[config.mk]
export PLATFORM = ihp-sg13g2
export DESIGN_NAME = fifo_dequeue_mux_flat
export DESIGN_NICKNAME = d
export VERILOG_FILES = /design/src/rtl/fifo_dequeue_mux_if.sv /design/src/rtl/fifo_dequeue_mux.sv /design/src/flat_wrapper.sv
export SDC_FILE = /design/constraint.sdc
export NUM_CORES = 1
export LEC_CHECK = 0
export BUFFER_PORTS_ARGS = -buffer_cell sg13g2_buf_2
export CAP_MARGIN = 20
export CORE_MARGIN = 25
export CORE_UTILIZATION = 30
export DETAILED_ROUTE_END_ITERATION = 16
export MAX_ROUTING_LAYER = Metal4
export PLACE_DENSITY_LB_ADDON = 0.12
export SETUP_SLACK_MARGIN = 0.3
export SYNTH_ARGS = -nofsm -noshare
export SYNTH_HDL_FRONTEND = slang
export SYNTH_SLANG_ARGS = --single-unit
[constraint.sdc]
create_clock -name clk -period 1.3 [get_ports clk]
set_clock_uncertainty 0.05 [all_clocks]
set_input_delay 0.325 -clock clk [delete_from_list [all_inputs] [get_ports clk]]
set_output_delay 0.325 -clock clk [all_outputs]
set_load 0.05 [all_outputs]
[src/rtl/fifo_dequeue_mux_if.sv]
// rtl/fifo_dequeue_mux_if.sv - grant/FIFO/output bundle for fifo_dequeue_mux
//
// Purpose: groups the arbiter grant, queue FIFO read side, output stream and
// drop counter into one interface.
// Modports:
//   slave  - the dequeue mux: takes grant, FIFO flags/data and out_ready;
//            drives pop, data_out, out_id, data_valid and drop_count.
//   master - the surrounding arbiter/FIFO/consumer environment (mirror image).
interface fifo_dequeue_mux_if #(
    parameter int QUEUE_QUANTITY = 4,
    parameter int DATA_BITS      = 8,
    parameter int DROP_BITS      = 8
);
    localparam int SEL_BITS = $clog2(QUEUE_QUANTITY);

    logic                                enb;
    logic [SEL_BITS-1:0]                 selector;
    logic                                selector_enb;
    logic [QUEUE_QUANTITY-1:0]           buf_empty;
    logic [QUEUE_QUANTITY*DATA_BITS-1:0] fifo_data;
    logic [QUEUE_QUANTITY-1:0]           pop;
    logic [DATA_BITS-1:0]                data_out;
    logic [SEL_BITS-1:0]                 out_id;
    logic                                data_valid;
    logic                                out_ready;
    logic [DROP_BITS-1:0]                drop_count;

    modport slave (
        input  enb, selector, selector_enb, buf_empty, fifo_data, out_ready,
        output pop, data_out, out_id, data_valid, drop_count
    );

    modport master (
        output enb, selector, selector_enb, buf_empty, fifo_data, out_ready,
        input  pop, data_out, out_id, data_valid, drop_count
    );
endinterface

[src/rtl/fifo_dequeue_mux.sv]
// rtl/fifo_dequeue_mux.sv - pops granted queue FIFOs into a 2-entry ready/valid buffer
//
// Purpose: consumes the round-robin arbiter grant, pops the selected queue
// FIFO, captures the word one cycle later and presents it on a ready/valid
// output through a 2-entry buffer. Grants that could not be buffered are
// dropped and counted (saturating).
// Ports:
//   clk  - single clock, rising edge
//   rst  - asynchronous active-high reset
//   bus  - fifo_dequeue_mux_if.slave: enb, selector, selector_enb, buf_empty,
//          fifo_data, out_ready in; pop, data_out, out_id, data_valid,
//          drop_count out
module fifo_dequeue_mux #(
    parameter int QUEUE_QUANTITY = 4,
    parameter int DATA_BITS      = 8,
    parameter int DROP_BITS      = 8
) (
    input  logic                    clk,
    input  logic                    rst,
    fifo_dequeue_mux_if.slave       bus
);
    localparam int SEL_BITS = $clog2(QUEUE_QUANTITY);
    localparam logic [DROP_BITS-1:0] DROP_MAX = {DROP_BITS{1'b1}};

    typedef enum logic [1:0] {
        OCC_EMPTY = 2'd0,
        OCC_ONE   = 2'd1,
        OCC_FULL  = 2'd2
    } occ_t;

    occ_t                  occ;
    logic [DATA_BITS-1:0]  head_data;
    logic [SEL_BITS-1:0]   head_id;
    logic [DATA_BITS-1:0]  tail_data;
    logic [SEL_BITS-1:0]   tail_id;
    logic                  pend_v;
    logic [SEL_BITS-1:0]   pend_id;
    logic [DROP_BITS-1:0]  drop_cnt;

    logic [DATA_BITS-1:0]  words [QUEUE_QUANTITY];
    logic [DATA_BITS-1:0]  cap_data;
    logic [1:0]            occ_cnt;
    logic [2:0]            load;
    logic                  deq;
    logic                  room;
    logic                  grant;
    logic                  accept;
    logic                  drop;
    logic [QUEUE_QUANTITY-1:0] pop_vec;

    always_comb begin
        for (int i = 0; i < QUEUE_QUANTITY; i++) begin
            words[i] = bus.fifo_data[i*DATA_BITS +: DATA_BITS];
        end
    end

    assign cap_data = words[pend_id];

    always_comb begin
        occ_cnt = 2'd0;
        case (occ)
            OCC_ONE:  occ_cnt = 2'd1;
            OCC_FULL: occ_cnt = 2'd2;
            default:  occ_cnt = 2'd0;
        endcase
    end

    assign deq = (occ != OCC_EMPTY) && bus.out_ready;

    // Occupancy the buffer will have once the in-flight read lands and the
    // current dequeue (if any) completes; a new pop needs a free slot beyond it.
    assign load  = {1'b0, occ_cnt} + {2'b00, pend_v} - {2'b00, deq};
    assign room  = load < 3'd2;

    // rst gates grant so pop is forced low during reset.
    assign grant  = ~rst & bus.enb & bus.selector_enb & ~bus.buf_empty[bus.selector];
    assign accept = grant & room;
    assign drop   = grant & ~room;

    always_comb begin
        pop_vec = '0;
        if (accept) begin
            pop_vec[bus.selector] = 1'b1;
        end
    end

    always_ff @(posedge clk or posedge rst) begin
        if (rst) begin
            occ       <= OCC_EMPTY;
            head_data <= '0;
            head_id   <= '0;
            tail_data <= '0;
            tail_id   <= '0;
            pend_v    <= 1'b0;
            pend_id   <= '0;
            drop_cnt  <= '0;
        end else begin
            pend_v  <= accept;
            pend_id <= bus.selector;

            if (drop && drop_cnt != DROP_MAX) begin
                drop_cnt <= drop_cnt + 1'b1;
            end

            case (occ)
                OCC_EMPTY: begin
                    if (pend_v) begin
                        head_data <= cap_data;
                        head_id   <= pend_id;
                        occ       <= OCC_ONE;
                    end
                end
                OCC_ONE: begin
                    if (pend_v) begin
                        if (deq) begin
                            // Head leaves as the new word arrives: it takes the head slot.
                            head_data <= cap_data;
                            head_id   <= pend_id;
                        end else begin
                            tail_data <= cap_data;
                            tail_id   <= pend_id;
                            occ       <= OCC_FULL;
                        end
                    end else if (deq) begin
                        occ <= OCC_EMPTY;
                    end
                end
                OCC_FULL: begin
                    // The room check keeps a capture from landing on a full
                    // buffer without a dequeue; the deq+capture case is kept safe.
                    if (deq) begin
                        head_data <= tail_data;
                        head_id   <= tail_id;
                        if (pend_v) begin
                            tail_data <= cap_data;
                            tail_id   <= pend_id;
                        end else begin
                            occ <= OCC_ONE;
                        end
                    end
                end
                default: occ <= OCC_EMPTY;
            endcase
        end
    end

    assign bus.pop        = pop_vec;
    assign bus.data_out   = head_data;
    assign bus.out_id     = head_id;
    assign bus.data_valid = (occ != OCC_EMPTY);
    assign bus.drop_count = drop_cnt;

endmodule

[src/flat_wrapper.sv]
// flat-port wrapper written by rule: the top's interface ports become plain ports
module fifo_dequeue_mux_flat 
#(
    parameter int QUEUE_QUANTITY = 4,
    parameter int DATA_BITS      = 8,
    parameter int DROP_BITS      = 8
)
  (clk, rst, bus_enb, bus_selector, bus_selector_enb, bus_buf_empty, bus_fifo_data, bus_out_ready, bus_pop, bus_data_out, bus_out_id, bus_data_valid, bus_drop_count);
  fifo_dequeue_mux_if #(.QUEUE_QUANTITY(QUEUE_QUANTITY), .DATA_BITS(DATA_BITS), .DROP_BITS(DROP_BITS)) bus_i ();
  input  logic clk;
  input  logic rst;
  input wire logic [$bits(bus_i.enb)-1:0] bus_enb;
  input wire logic [$bits(bus_i.selector)-1:0] bus_selector;
  input wire logic [$bits(bus_i.selector_enb)-1:0] bus_selector_enb;
  input wire logic [$bits(bus_i.buf_empty)-1:0] bus_buf_empty;
  input wire logic [$bits(bus_i.fifo_data)-1:0] bus_fifo_data;
  input wire logic [$bits(bus_i.out_ready)-1:0] bus_out_ready;
  output wire logic [$bits(bus_i.pop)-1:0] bus_pop;
  output wire logic [$bits(bus_i.data_out)-1:0] bus_data_out;
  output wire logic [$bits(bus_i.out_id)-1:0] bus_out_id;
  output wire logic [$bits(bus_i.data_valid)-1:0] bus_data_valid;
  output wire logic [$bits(bus_i.drop_count)-1:0] bus_drop_count;
  assign bus_i.enb = bus_enb;
  assign bus_i.selector = bus_selector;
  assign bus_i.selector_enb = bus_selector_enb;
  assign bus_i.buf_empty = bus_buf_empty;
  assign bus_i.fifo_data = bus_fifo_data;
  assign bus_i.out_ready = bus_out_ready;
  assign bus_pop = bus_i.pop;
  assign bus_data_out = bus_i.data_out;
  assign bus_out_id = bus_i.out_id;
  assign bus_data_valid = bus_i.data_valid;
  assign bus_drop_count = bus_i.drop_count;
  fifo_dequeue_mux #(.QUEUE_QUANTITY(QUEUE_QUANTITY), .DATA_BITS(DATA_BITS), .DROP_BITS(DROP_BITS)) u_core (.clk(clk), .rst(rst), .bus(bus_i));
endmodule
==> run metrics, run 1 <==
status finished, violations left; failing checks setup timing; first-pass GRT wire length 11190 µm; Detailed Place HPWL 5753 µm; fin. max-slew vios 0; gr usage total 0.06204; worst path arrival time ~1.1 ns; number of global-route vias before repair approximately 1700; crit end category output pin; clock slew at reported path FFs roughly 0.040 ns; CTS buffer count 9; Chip Height ~150 µm; 1st-pass router iterations 4; total negative slack -0.6933 ns; Ys Warns 1; CTS tree built; Cells after Synth ~150; worst vdd ir around 0.006 V; H-tree depth 3; fmax ~670 MHz; largest net degree at the start of global routing 9; leakage power total 360.8 nW; DR iter-0 viols 47; Die Area between 20000 and 25000 µm²; final worst slack -0.1830 ns; routed vias around 1500; count of cell types in the netlist 25; antenna-violating nets left 0; top post-synthesis cells by area dfrbpq_1 (52%), mux4_1 (11%), mux2_1 (9.9%), a21oi_1 (5.5%), and2_1 (3.2%); port bufs 65; die extent in x ~150 µm; PD cells 598.5 nW/µm²; fin crit share 1.141; RSZ-0062 raised after global routing true; grt ovf 0; share of post-route cells with drive strength above 1 0.4672; post-synth net total roughly 200; leading area contributor after synthesis dfrbpq_1; Worst Hold Class reg2reg; placer congestion estimate 0.6831; Setup WS pre-CTS -0.2262 ns; hold_buf cts 0; CP required 0.93 ns; minimum clock period about 1.5 ns; Yosys top cell area share 0.5192; sequential-to-total area share from yosys stat 0.5192; ant diodes 0; DRC 0; maxcap violations 0; DP Cell Count ~240; slew margin rel. 0.9121; number of vias per cell around 5.4; Post-Syn Area between 3000 and 4000 µm²; worst slew pin tran between 0.2 and 0.25 ns; max-fanout violation count 0; synthesis-stage register bit count 33; routed len/inst approximately 27 µm; final hold violations 0; CP startpoint kind input pin; routed wire length roughly 7400 µm; Fin Hold WS about 0.25 ns; initial antenna violation count 0; Initial Util 0.3128; Layout Nets roughly 310; worst-path maximum fanout 5; Avg Inst Size Synth just over 20 µm²; core region area ~10000 µm²; P&R area growth vs syn 53.90%; clock sinks 33; tapcell count 0; FP Rows 26; crit path kind in2out; Clk Latency, worst-skew pair between 0.2 and 0.25 ns; io pins 66; Clock Path Buffers 2; Non-Filler Instances about 270; final instance area between 4000 and 5000 µm²; most frequent cells in the layout buf_2 (56), buf_1 (27), dfrbpq_1 (26); commonest non-fill, non-tap cell in the layout buf_2; Root Buffer buf_4; Setup violations, final 4; Area after DPL 3959 µm²
-- cells by family (layout without fill, tap and decap cells) --
kind of cell | Yosys count | in the layout | synth area share
DFF | 33 | 33 | 0.5192
AOI/OAI and AO/OA | 27 | 27 | 0.08156
muxes | 26 | 26 | 0.2092
xor gates and xnor gates | 3 | 3 | 0.01399
buffers and inverters | 13 | 133 | 0.02914
and+or+nand+nor | 52 | 52 | 0.1469
-- cell type report --
type,count,area (µm²)
clock buffer,9,130.6
clock inverter,7,38.10
fill,588,5162
multi-input combinational,108,1535
timing repair buffer,111,1419
sequential,33,1629
inverter,6,39.92
-- critical path, stage by stage --
cell and delay [ns]:
buf_16 0.05, mux4_1 0.21, or3_2 0.21, nor4_2 0.18, buf_8 0.14
-- routing by layer --
metal / global-route usage / vias to the layer above / wire length, µm / share of wire
Metal1: - / 829 / - / -
Metal5: - / - / 0 / 0
Metal3: 0.07487 / 8 / 3452 / 0.47
Metal4: 0 / 0 / 71 / 0.0096
Metal2: 0.1075 / 639 / 3883 / 0.52
-- registers in the layout, indices dropped and copies added (netlist names) --
register,flops
u_core.pend_id,2
u_core.bus.out_id,2
u_core.pend_v,1
u_core.bus.data_out,8
u_core.tail_data,8
u_core.occ,2
u_core.bus.drop_count,8
u_core.tail_id,2
-- per-stage QoR --
| stage | total power, mW | utilization |
|---|---|---|
| floorplan | 2.047 | - |
| global placement | 2.256 | 0.3977 |
| detailed placement | 2.257 | 0.3977 |
| CTS | 2.852 | 0.4553 |
| global route | 3.002 | 0.4814 |
| finish | 2.868 | 0.4814 |
-- synth_stat cells --
library cell,n
a21oi_1,19
a21oi_2,1
a22oi_1,2
and2_1,11
and3_1,1
and4_1,1
buf_1,6
buf_4,1
dfrbpq_1,33
inv_1,6
mux2_1,17
mux4_1,9
nand2_1,8
nand2b_1,2
nand3_1,5
nand4_1,1
nor2_1,12
nor2b_1,4
nor3_1,1
nor4_1,4
o21ai_1,5
or2_1,1
or3_1,1
xnor2_1,2
xor2_1,1
-- report_power, final --
part	switching, mW	internal (mW)	total [mW]
Clock	0.252	0.269	0.522
Sequential	0.0693	1.61	1.68
Combinational	0.366	0.300	0.667
Total	0.688	2.18	2.87
-- final timing paths --
kind                                                           start                                   end  slack (ns)  cells after the start
worst min-delay path            u_core.bus.drop_count[5]$_DFFE_PP0P_  u_core.bus.drop_count[5]$_DFFE_PP0P_        0.25                      1
max in group asynchronous                                        rst       u_core.tail_data[6]$_DFFE_PP0P_        0.55                      4
min in group asynchronous                                        rst         u_core.tail_id[0]$_DFFE_PP0P_        0.37                      3
worst max-delay path                                 bus_selector[0]                            bus_pop[3]       -0.18                      5
worst min register to register  u_core.bus.drop_count[5]$_DFFE_PP0P_  u_core.bus.drop_count[5]$_DFFE_PP0P_        0.25                      1
worst max register to register  u_core.bus.drop_count[3]$_DFFE_PP0P_  u_core.bus.drop_count[2]$_DFFE_PP0P_        0.13                      7
-- timing repair --
action / CTS / global route
pin swaps: 11 / 2
setup endpoints to repair: 36 / 44
resized for setup: 54 / 28
setup buffers: 9 / 5
gates cloned: 0 / 0
endpoints found under the hold margin: 0 / 0
Note: power is estimated with default switching activity, not from simulation.
==> run 2: changes to the inputs <==
Settings changed: ABC_AREA from default to 1, CELL_PAD_IN_SITES_DETAIL_PLACEMENT from default to 2, CELL_PAD_IN_SITES_GLOBAL_PLACEMENT from default to 2, CORE_UTILIZATION 30 to 28, MAX_ROUTING_LAYER Metal4 to default.
==> run 2 against run 1 <==
Effect of this change:
- the run still ends with setup timing unresolved
- global-route usage is 0.12 points lower
- combinational power up 2%
- clock power grew 4.8%
- hold slack worse by 0.026 ns
==> run metrics, run 2 <==
R2R setup slack -0.22 ns (-0.35 ns); share of post-route cells with drive strength above 1 0.4433 (-0.02385); reg-to-reg endpoint u_core.bus.drop_count[7]$_DFFE_PP0P_; RSZ-0062 raised after global routing true; CP max stage cell dfrbpq_2; routed len/inst 29.76 µm (+10%); DP Cell Count 331 (+36%); P&R area growth vs syn 65.53%; clock sinks 33 (unchanged); failing checks setup timing; critical-path cell list nand2_2 > nand2_2 > buf_2 > buf_2 > buf_1 > buf_1 > buf_1 > buf_1 > buf_1 > buf_1 > buf_2 > nand3_1 > nand2_1 > nand2_2 > buf_1 > o21ai_1; routed vias 2114 (+43%); top post-synthesis cells by area dfrbpq_1 (49%), nand2_1 (13%), a21oi_1 (7.7%), a22oi_1 (5.6%), mux2_1 (4.4%); number of vias per cell 5.448 (+1.1%); Worst path max stage delay 0.23 ns (+0.02 ns); crit path to u_core.bus.drop_count[7]$_DFFE_PP0P_; Setup violations, final 7 (+3); clock slew at reported path FFs 0.05 ns (about the same); Non-Filler Instances 388 (+42%); CP startpoint kind flip-flop; first-pass GRT wire length 16510 µm (+48%); Clk Latency, worst-skew pair 0.23 ns (about the same); ant diodes 0 (unchanged); worst path arrival time 1.57 ns (+0.46 ns); final worst slack -0.2246 ns (-0.04160 ns); Worst setup startpoint u_core.pend_v$_DFF_PP0_; Setup WS pre-CTS -0.2326 ns (-0.006380 ns); Cells after Synth 227 (+47%); fin crit share 1.173 (+0.03200); Worst Hold Class in2reg; worst path bufs/invs 10 (+8); fmax 655.9 MHz (-2.7%); Synth Flop Type dfrbpq_1; tapcell count 0 (unchanged); most frequent cells in the layout buf_2 (62), buf_1 (55), nand2_1 (41); Layout Nets 426 (+37%); number of global-route vias before repair 2240 (+35%); reg2reg start u_core.pend_v$_DFF_PP0_; port bufs 65 (unchanged); fin. max-slew vios 0 (unchanged); delay-heaviest family, CP buffers and inverters; io pins 66 (unchanged); slew margin rel. 0.8972 (-0.01484); FP Rows 28 (+7.7%); DR iter-0 viols 95 (+100%); CTS tree built; final hold violations 0 (unchanged); grt ovf 0 (unchanged); leading area contributor after synthesis dfrbpq_1; max-fanout violation count 0 (unchanged); Initial Util 0.2891 (-0.02373); commonest non-fill, non-tap cell in the layout buf_2; cell mode on critical path buf_1; DRC 0 (unchanged); maxcap violations 0 (unchanged); gr usage total 0.06083 (-0.001210); minimum clock period 1.525 ns (+0.04160 ns); core region area 11380 µm² (+14%); sequential-to-total area share from yosys stat 0.4915 (-0.02770); leakage power total 405.0 nW (+12%); top post-synthesis cells by count nand2_1 (58), dfrbpq_1 (33), a21oi_1 (28); status finished, violations left; count leader, synth nand2_1; CTS buffer count 9 (unchanged); 1st-pass router iterations 4 (unchanged); PD cells 527.8 nW/µm² (-12%); worst vdd ir 0.003474 V (-44%); initial antenna violation count 0 (unchanged); total power 2.874 mW (+0.21%); post-synth net total 270 (+37%); Detailed Place HPWL 7879 µm (+37%); placer congestion estimate 0.5102 (-25%); crit end category flip-flop; Avg Inst Size Synth 14.49 µm² (-28%); Root Buffer buf_4; largest net degree at the start of global routing 9 (unchanged); CP required 1.35 ns (+0.42 ns); worst-path maximum fanout 3 (-2); Reg2Reg Depth 16 (+9); synthesis-stage register bit count 33 (unchanged); Die Area 25090 µm² (+8.8%); Ys Warns 1 (unchanged); H-tree depth 3 (unchanged); antenna-violating nets left 0 (unchanged); Yosys top cell area share 0.4915 (-0.02770); critical path depth in cells 16 (+11); die extent in x 158.4 µm (+4.3%); routed wire length 11550 µm (+56%); crit path kind reg2reg; Post-Syn Area 3290 µm² (+5.7%); Chip Height 158.4 µm (+4.3%); worst slew pin tran 0.2577 ns (+0.03721 ns); Clock Path Buffers 2 (unchanged); count of cell types in the netlist 22 (-12%)
run 2: cell types whose count changed after synthesis, moves of 5 or more:
cell     previous run  this run
nor2_1             12         7
mux4_1              9         0
nand3_1             5        14
and2_1             11         1
inv_1               6        26
a22oi_1             2        17
mux2_1             17         8
a21oi_1            19        28
nand2_1             8        58
run 2: layer usage:
layer / share of wire / global-route usage / wire [µm]
Metal2: 0.59 / 0.1702 / 6856
Metal3: 0.38 / 0.08267 / 4430
Metal5: 0 / 0 / 0
Metal4: 0.022 / 0.001115 / 258
run 2: where the power goes:
part           total (mW)  switching, mW  internal (mW)
registers            1.65         0.0686           1.58
logic               0.680          0.389          0.291
clock network       0.547          0.277          0.270
total                2.87          0.735           2.14
run 2: worst min path at each step:
stage | start | to | slack, ns | cells past startpoint
2_1_floorplan | u_core.occ[1]$_DFFE_PP0P_ | u_core.occ[0]$_DFFE_PP0P_ | 0.22 | 1
3_3_place_gp | u_core.bus.data_out[0]$_DFFE_PP0P_ | u_core.bus.data_out[0]$_DFFE_PP0P_ | 0.24 | 2
3_5_place_dp | u_core.bus.data_out[0]$_DFFE_PP0P_ | u_core.bus.data_out[0]$_DFFE_PP0P_ | 0.24 | 2
4_1_cts | bus_selector[1] | u_core.pend_id[1]$_DFF_PP0_ | 0.22 | 2
5_1_grt | bus_selector[1] | u_core.pend_id[1]$_DFF_PP0_ | 0.20 | 2
6_report | bus_selector[1] | u_core.pend_id[1]$_DFF_PP0_ | 0.22 | 2
run 2: cell families after synthesis:
logic type	share of synthesized area
flip-flops	0.4915
buffers and inverters	0.05903
multiplexers	0.04413
AND/OR/NAND/NOR	0.2356
XOR/XNOR	0.01324
AO/OA/AOI/OAI	0.1565
run 2: final cells by class:
cell class | instances | area, µm²
clock buffer | 9 | 130.6
inverter | 26 | 197.8
clock inverter | 7 | 38.10
fill | 760 | 5935
sequential | 33 | 1637
timing repair buffer | 152 | 1764
multi-input combinational | 161 | 1678
run 2: repair_timing:
action,CTS,global route
hold buffers,0,0
pin swaps,16,15
setup buffers,30,11
setup endpoints to repair,53,44
resized for setup,70,55
run 2: stage by stage:
step	cell area, µm²	TNS [ns]	utilization	hold slack, ns
2_1_floorplan	3400	-1.001	-	0.2186
3_3_place_gp	4271	-2.603	0.3753	0.2382
3_5_place_dp	4271	-3.208	0.3753	0.2396
4_1_cts	5002	-0.6633	0.4396	0.2166
5_1_grt	5445	-2.501	0.4785	0.2011
6_report	5445	-1.235	0.4785	0.2210
run 2: worst register-to-register path, stage by stage, from the launching register on:
cell and delay, ns:
dfrbpq_2 0.23, nand2_2 0.08, nand2_2 0.05, buf_2 0.08
buf_2 0.07, buf_1 0.06, buf_1 0.06, buf_1 0.06
buf_1 0.07, buf_1 0.07, buf_1 0.06, buf_2 0.07
nand3_1 0.07, nand2_1 0.06, nand2_2 0.07, buf_1 0.08
o21ai_1 0.09
==> run 3: changes to the inputs <==
Settings changed: ABC_AREA 1 to default, CORE_MARGIN 25 to default, CORE_UTILIZATION 28 to 30.
==> run 3 against run 2 <==
Effect of this change:
- die area is 25% lower
- highest routed layer unchanged
- the flow still finishes with violations (setup timing)
- core utilization is 0.37 points higher
- first-iteration DRC count is 25% higher
- setup slack worse by 0.0094 ns
==> run metrics, run 3 (synthesis gave the netlist of run 1 again) <==
DR iter-0 viols 119 (+25%); worst path arrival time 1.16 ns (-0.41 ns); worst slew pin tran 0.2282 ns (-0.02949 ns); Die Area 18730 µm² (-25%); antenna-violating nets left 0 (unchanged); FP Rows 26 (-7.1%); core region area 9954 µm² (-13%); max-fanout violation count 0 (unchanged); final instance area 4799 µm² (-12%); routed len/inst 32.47 µm (+9.1%); maxcap violations 0 (unchanged); crit path kind in2out; largest net degree at the start of global routing 9 (unchanged); ant diodes 0 (unchanged); Worst Hold Class reg2reg; fin crit share 1.180 (+0.007256); crit end category output pin; Setup violations, final 12 (+5); PD cells 614.4 nW/µm² (+16%); 1st-pass router iterations 4 (unchanged); Chip Height 136.9 µm (-14%); Detailed Place HPWL 6665 µm (-15%); port bufs 65 (unchanged); Fin Hold WS 0.2504 ns (+0.02937 ns); Logic pwr share 0.242 (+0.005); tapcell count 0 (unchanged); fmax 651.9 MHz (-0.61%); worst vdd ir 0.007438 V (+110%); initial antenna violation count 0 (unchanged); minimum clock period 1.534 ns (+0.009433 ns); gr usage total 0.06572 (+0.004889); RSZ-0062 raised after global routing true; Pint 2.219 mW (+3.7%); clock sinks 33 (unchanged); Hold Crit Endpoint u_core.bus.data_out[4]$_DFFE_PP0P_; final hold violations 0 (unchanged); die extent in x 136.9 µm (-14%); hold_buf cts 0 (unchanged); Area after DPL 3946 µm² (-7.6%); final worst slack -0.2341 ns (-0.009433 ns); Hold Path Depth 2 (unchanged); P&R area growth vs syn 54.14%; total negative slack -2.179 ns (-0.9438 ns); fin. max-slew vios 0 (unchanged); Initial Util 0.3128 (+0.02373); DRC 0 (unchanged); H-tree depth 3 (unchanged); commonest non-fill, non-tap cell in the layout buf_2; routed wire length 8993 µm (-22%); first-pass GRT wire length 13450 µm (-19%); R2R setup slack -0.21 ns (about the same); Sw Pwr 729.4 µW (-0.71%); CP startpoint kind input pin; failing checks setup timing; number of vias per cell 5.635 (+3.4%); Switching Share 0.2474 (-0.008218); CTS buffer count 9 (unchanged); Layout Nets 315 (-26%); leakage power total 358.0 nW (-12%); worst hold start u_core.bus.data_out[4]$_DFFE_PP0P_; clock slew at reported path FFs 0.04 ns (about the same); CTS tree built; sequential power share 0.575 (+0.002); worst-path maximum fanout 5 (+2); number of global-route vias before repair 1777 (-21%); Clock Path Buffers 2 (unchanged); Clk pwr share 0.184 (-0.006); Reg2Reg Depth 12 (-4); io pins 66 (unchanged); share of post-route cells with drive strength above 1 0.4729 (+0.02963); most frequent cells in the layout buf_2 (54), buf_1 (28), dfrbpq_1 (24); CP required 0.93 ns (-0.42 ns); placer congestion estimate 0.5745 (+13%); reg2reg start u_core.occ[1]$_DFFE_PP0P_; Root Buffer buf_4; grt ovf 0 (unchanged); routed vias 1561 (-26%); reg-to-reg endpoint u_core.bus.drop_count[0]$_DFFE_PP0P_; slew margin rel. 0.9090 (+0.01176); Clk Latency, worst-skew pair 0.22 ns (about the same); status finished, violations left
-- run 3: changes by cell type in the layout (fill, tap and decap cells not counted), sizes merged, moves of 2 or more --
cell / before / now
o21ai: 7 / 5
mux2: 8 / 17
inv: 33 / 13
nand2: 59 / 8
nor2b: 6 / 4
and2: 1 / 11
nor4: 0 / 4
mux4: 0 / 9
nor2: 8 / 12
a22oi: 17 / 2
nor3: 6 / 1
buf: 161 / 123
a21oi: 28 / 20
nand3: 14 / 5
-- run 3: worst max-delay path: stages --
cell and delay (ns):
buf_16 0.05, mux4_1 0.21, or3_2 0.22, nor4_2 0.21, buf_8 0.14
-- run 3: power groups by stage --
stage	Combinational [mW]	Sequential, mW	Clock, mW
after detailed placement	0.579	1.69	0
final	0.713	1.69	0.541
after CTS	0.622	1.68	0.552
after global placement	0.561	1.68	0
after floorplan	0.181	1.87	0
after global routing	0.761	1.71	0.605
-- run 3: final cells by class --
class	count	area, µm²
sequential	33	1633
timing repair buffer	114	1432
clock buffer	9	130.6
clock inverter	7	38.10
inverter	6	36.29
fill	630	5155
multi-input combinational	108	1530
-- run 3: repair_timing --
action | CTS | global route
gates cloned | 0 | 0
endpoints found under the setup margin | 35 | 46
setup buffers | 13 | 10
hold endpoints to repair | 0 | 0
resized for setup | 35 | 47
pin swaps | 12 | 3
-- run 3: worst max-delay path by stage --
stage / start / slack, ns / endpoint
after floorplan: bus_selector[0] / -0.19 / bus_pop[0]
after global placement: bus_selector[0] / -0.19 / bus_pop[0]
after detailed placement: bus_selector[0] / -0.27 / bus_pop[1]
after CTS: u_core.occ[1]$_DFFE_PP0P_ / -0.23 / bus_pop[1]
after global routing: u_core.occ[1]$_DFFE_PP0P_ / -0.32 / bus_pop[0]
final: bus_selector[0] / -0.23 / bus_pop[1]
-- run 3: per-stage QoR --
stage / power, mW / worst slack, ns / cells / utilization
floorplan: 2.047 / -0.1900 / 154 / -
global placement: 2.245 / -0.1904 / 238 / 0.3965
detailed placement: 2.272 / -0.2716 / 238 / 0.3965
CTS: 2.853 / -0.2290 / 267 / 0.4462
global route: 3.078 / -0.3249 / 277 / 0.4821
finish: 2.948 / -0.2341 / 277 / 0.4821
-- run 3: layer usage --
layer	GRT usage	routed length [µm]	up-vias
Metal3	0.08975	3337	12
Metal5	0	0	-
Metal2	0.1827	5507	716
Metal4	0.002951	148	0
Metal1	-	-	833
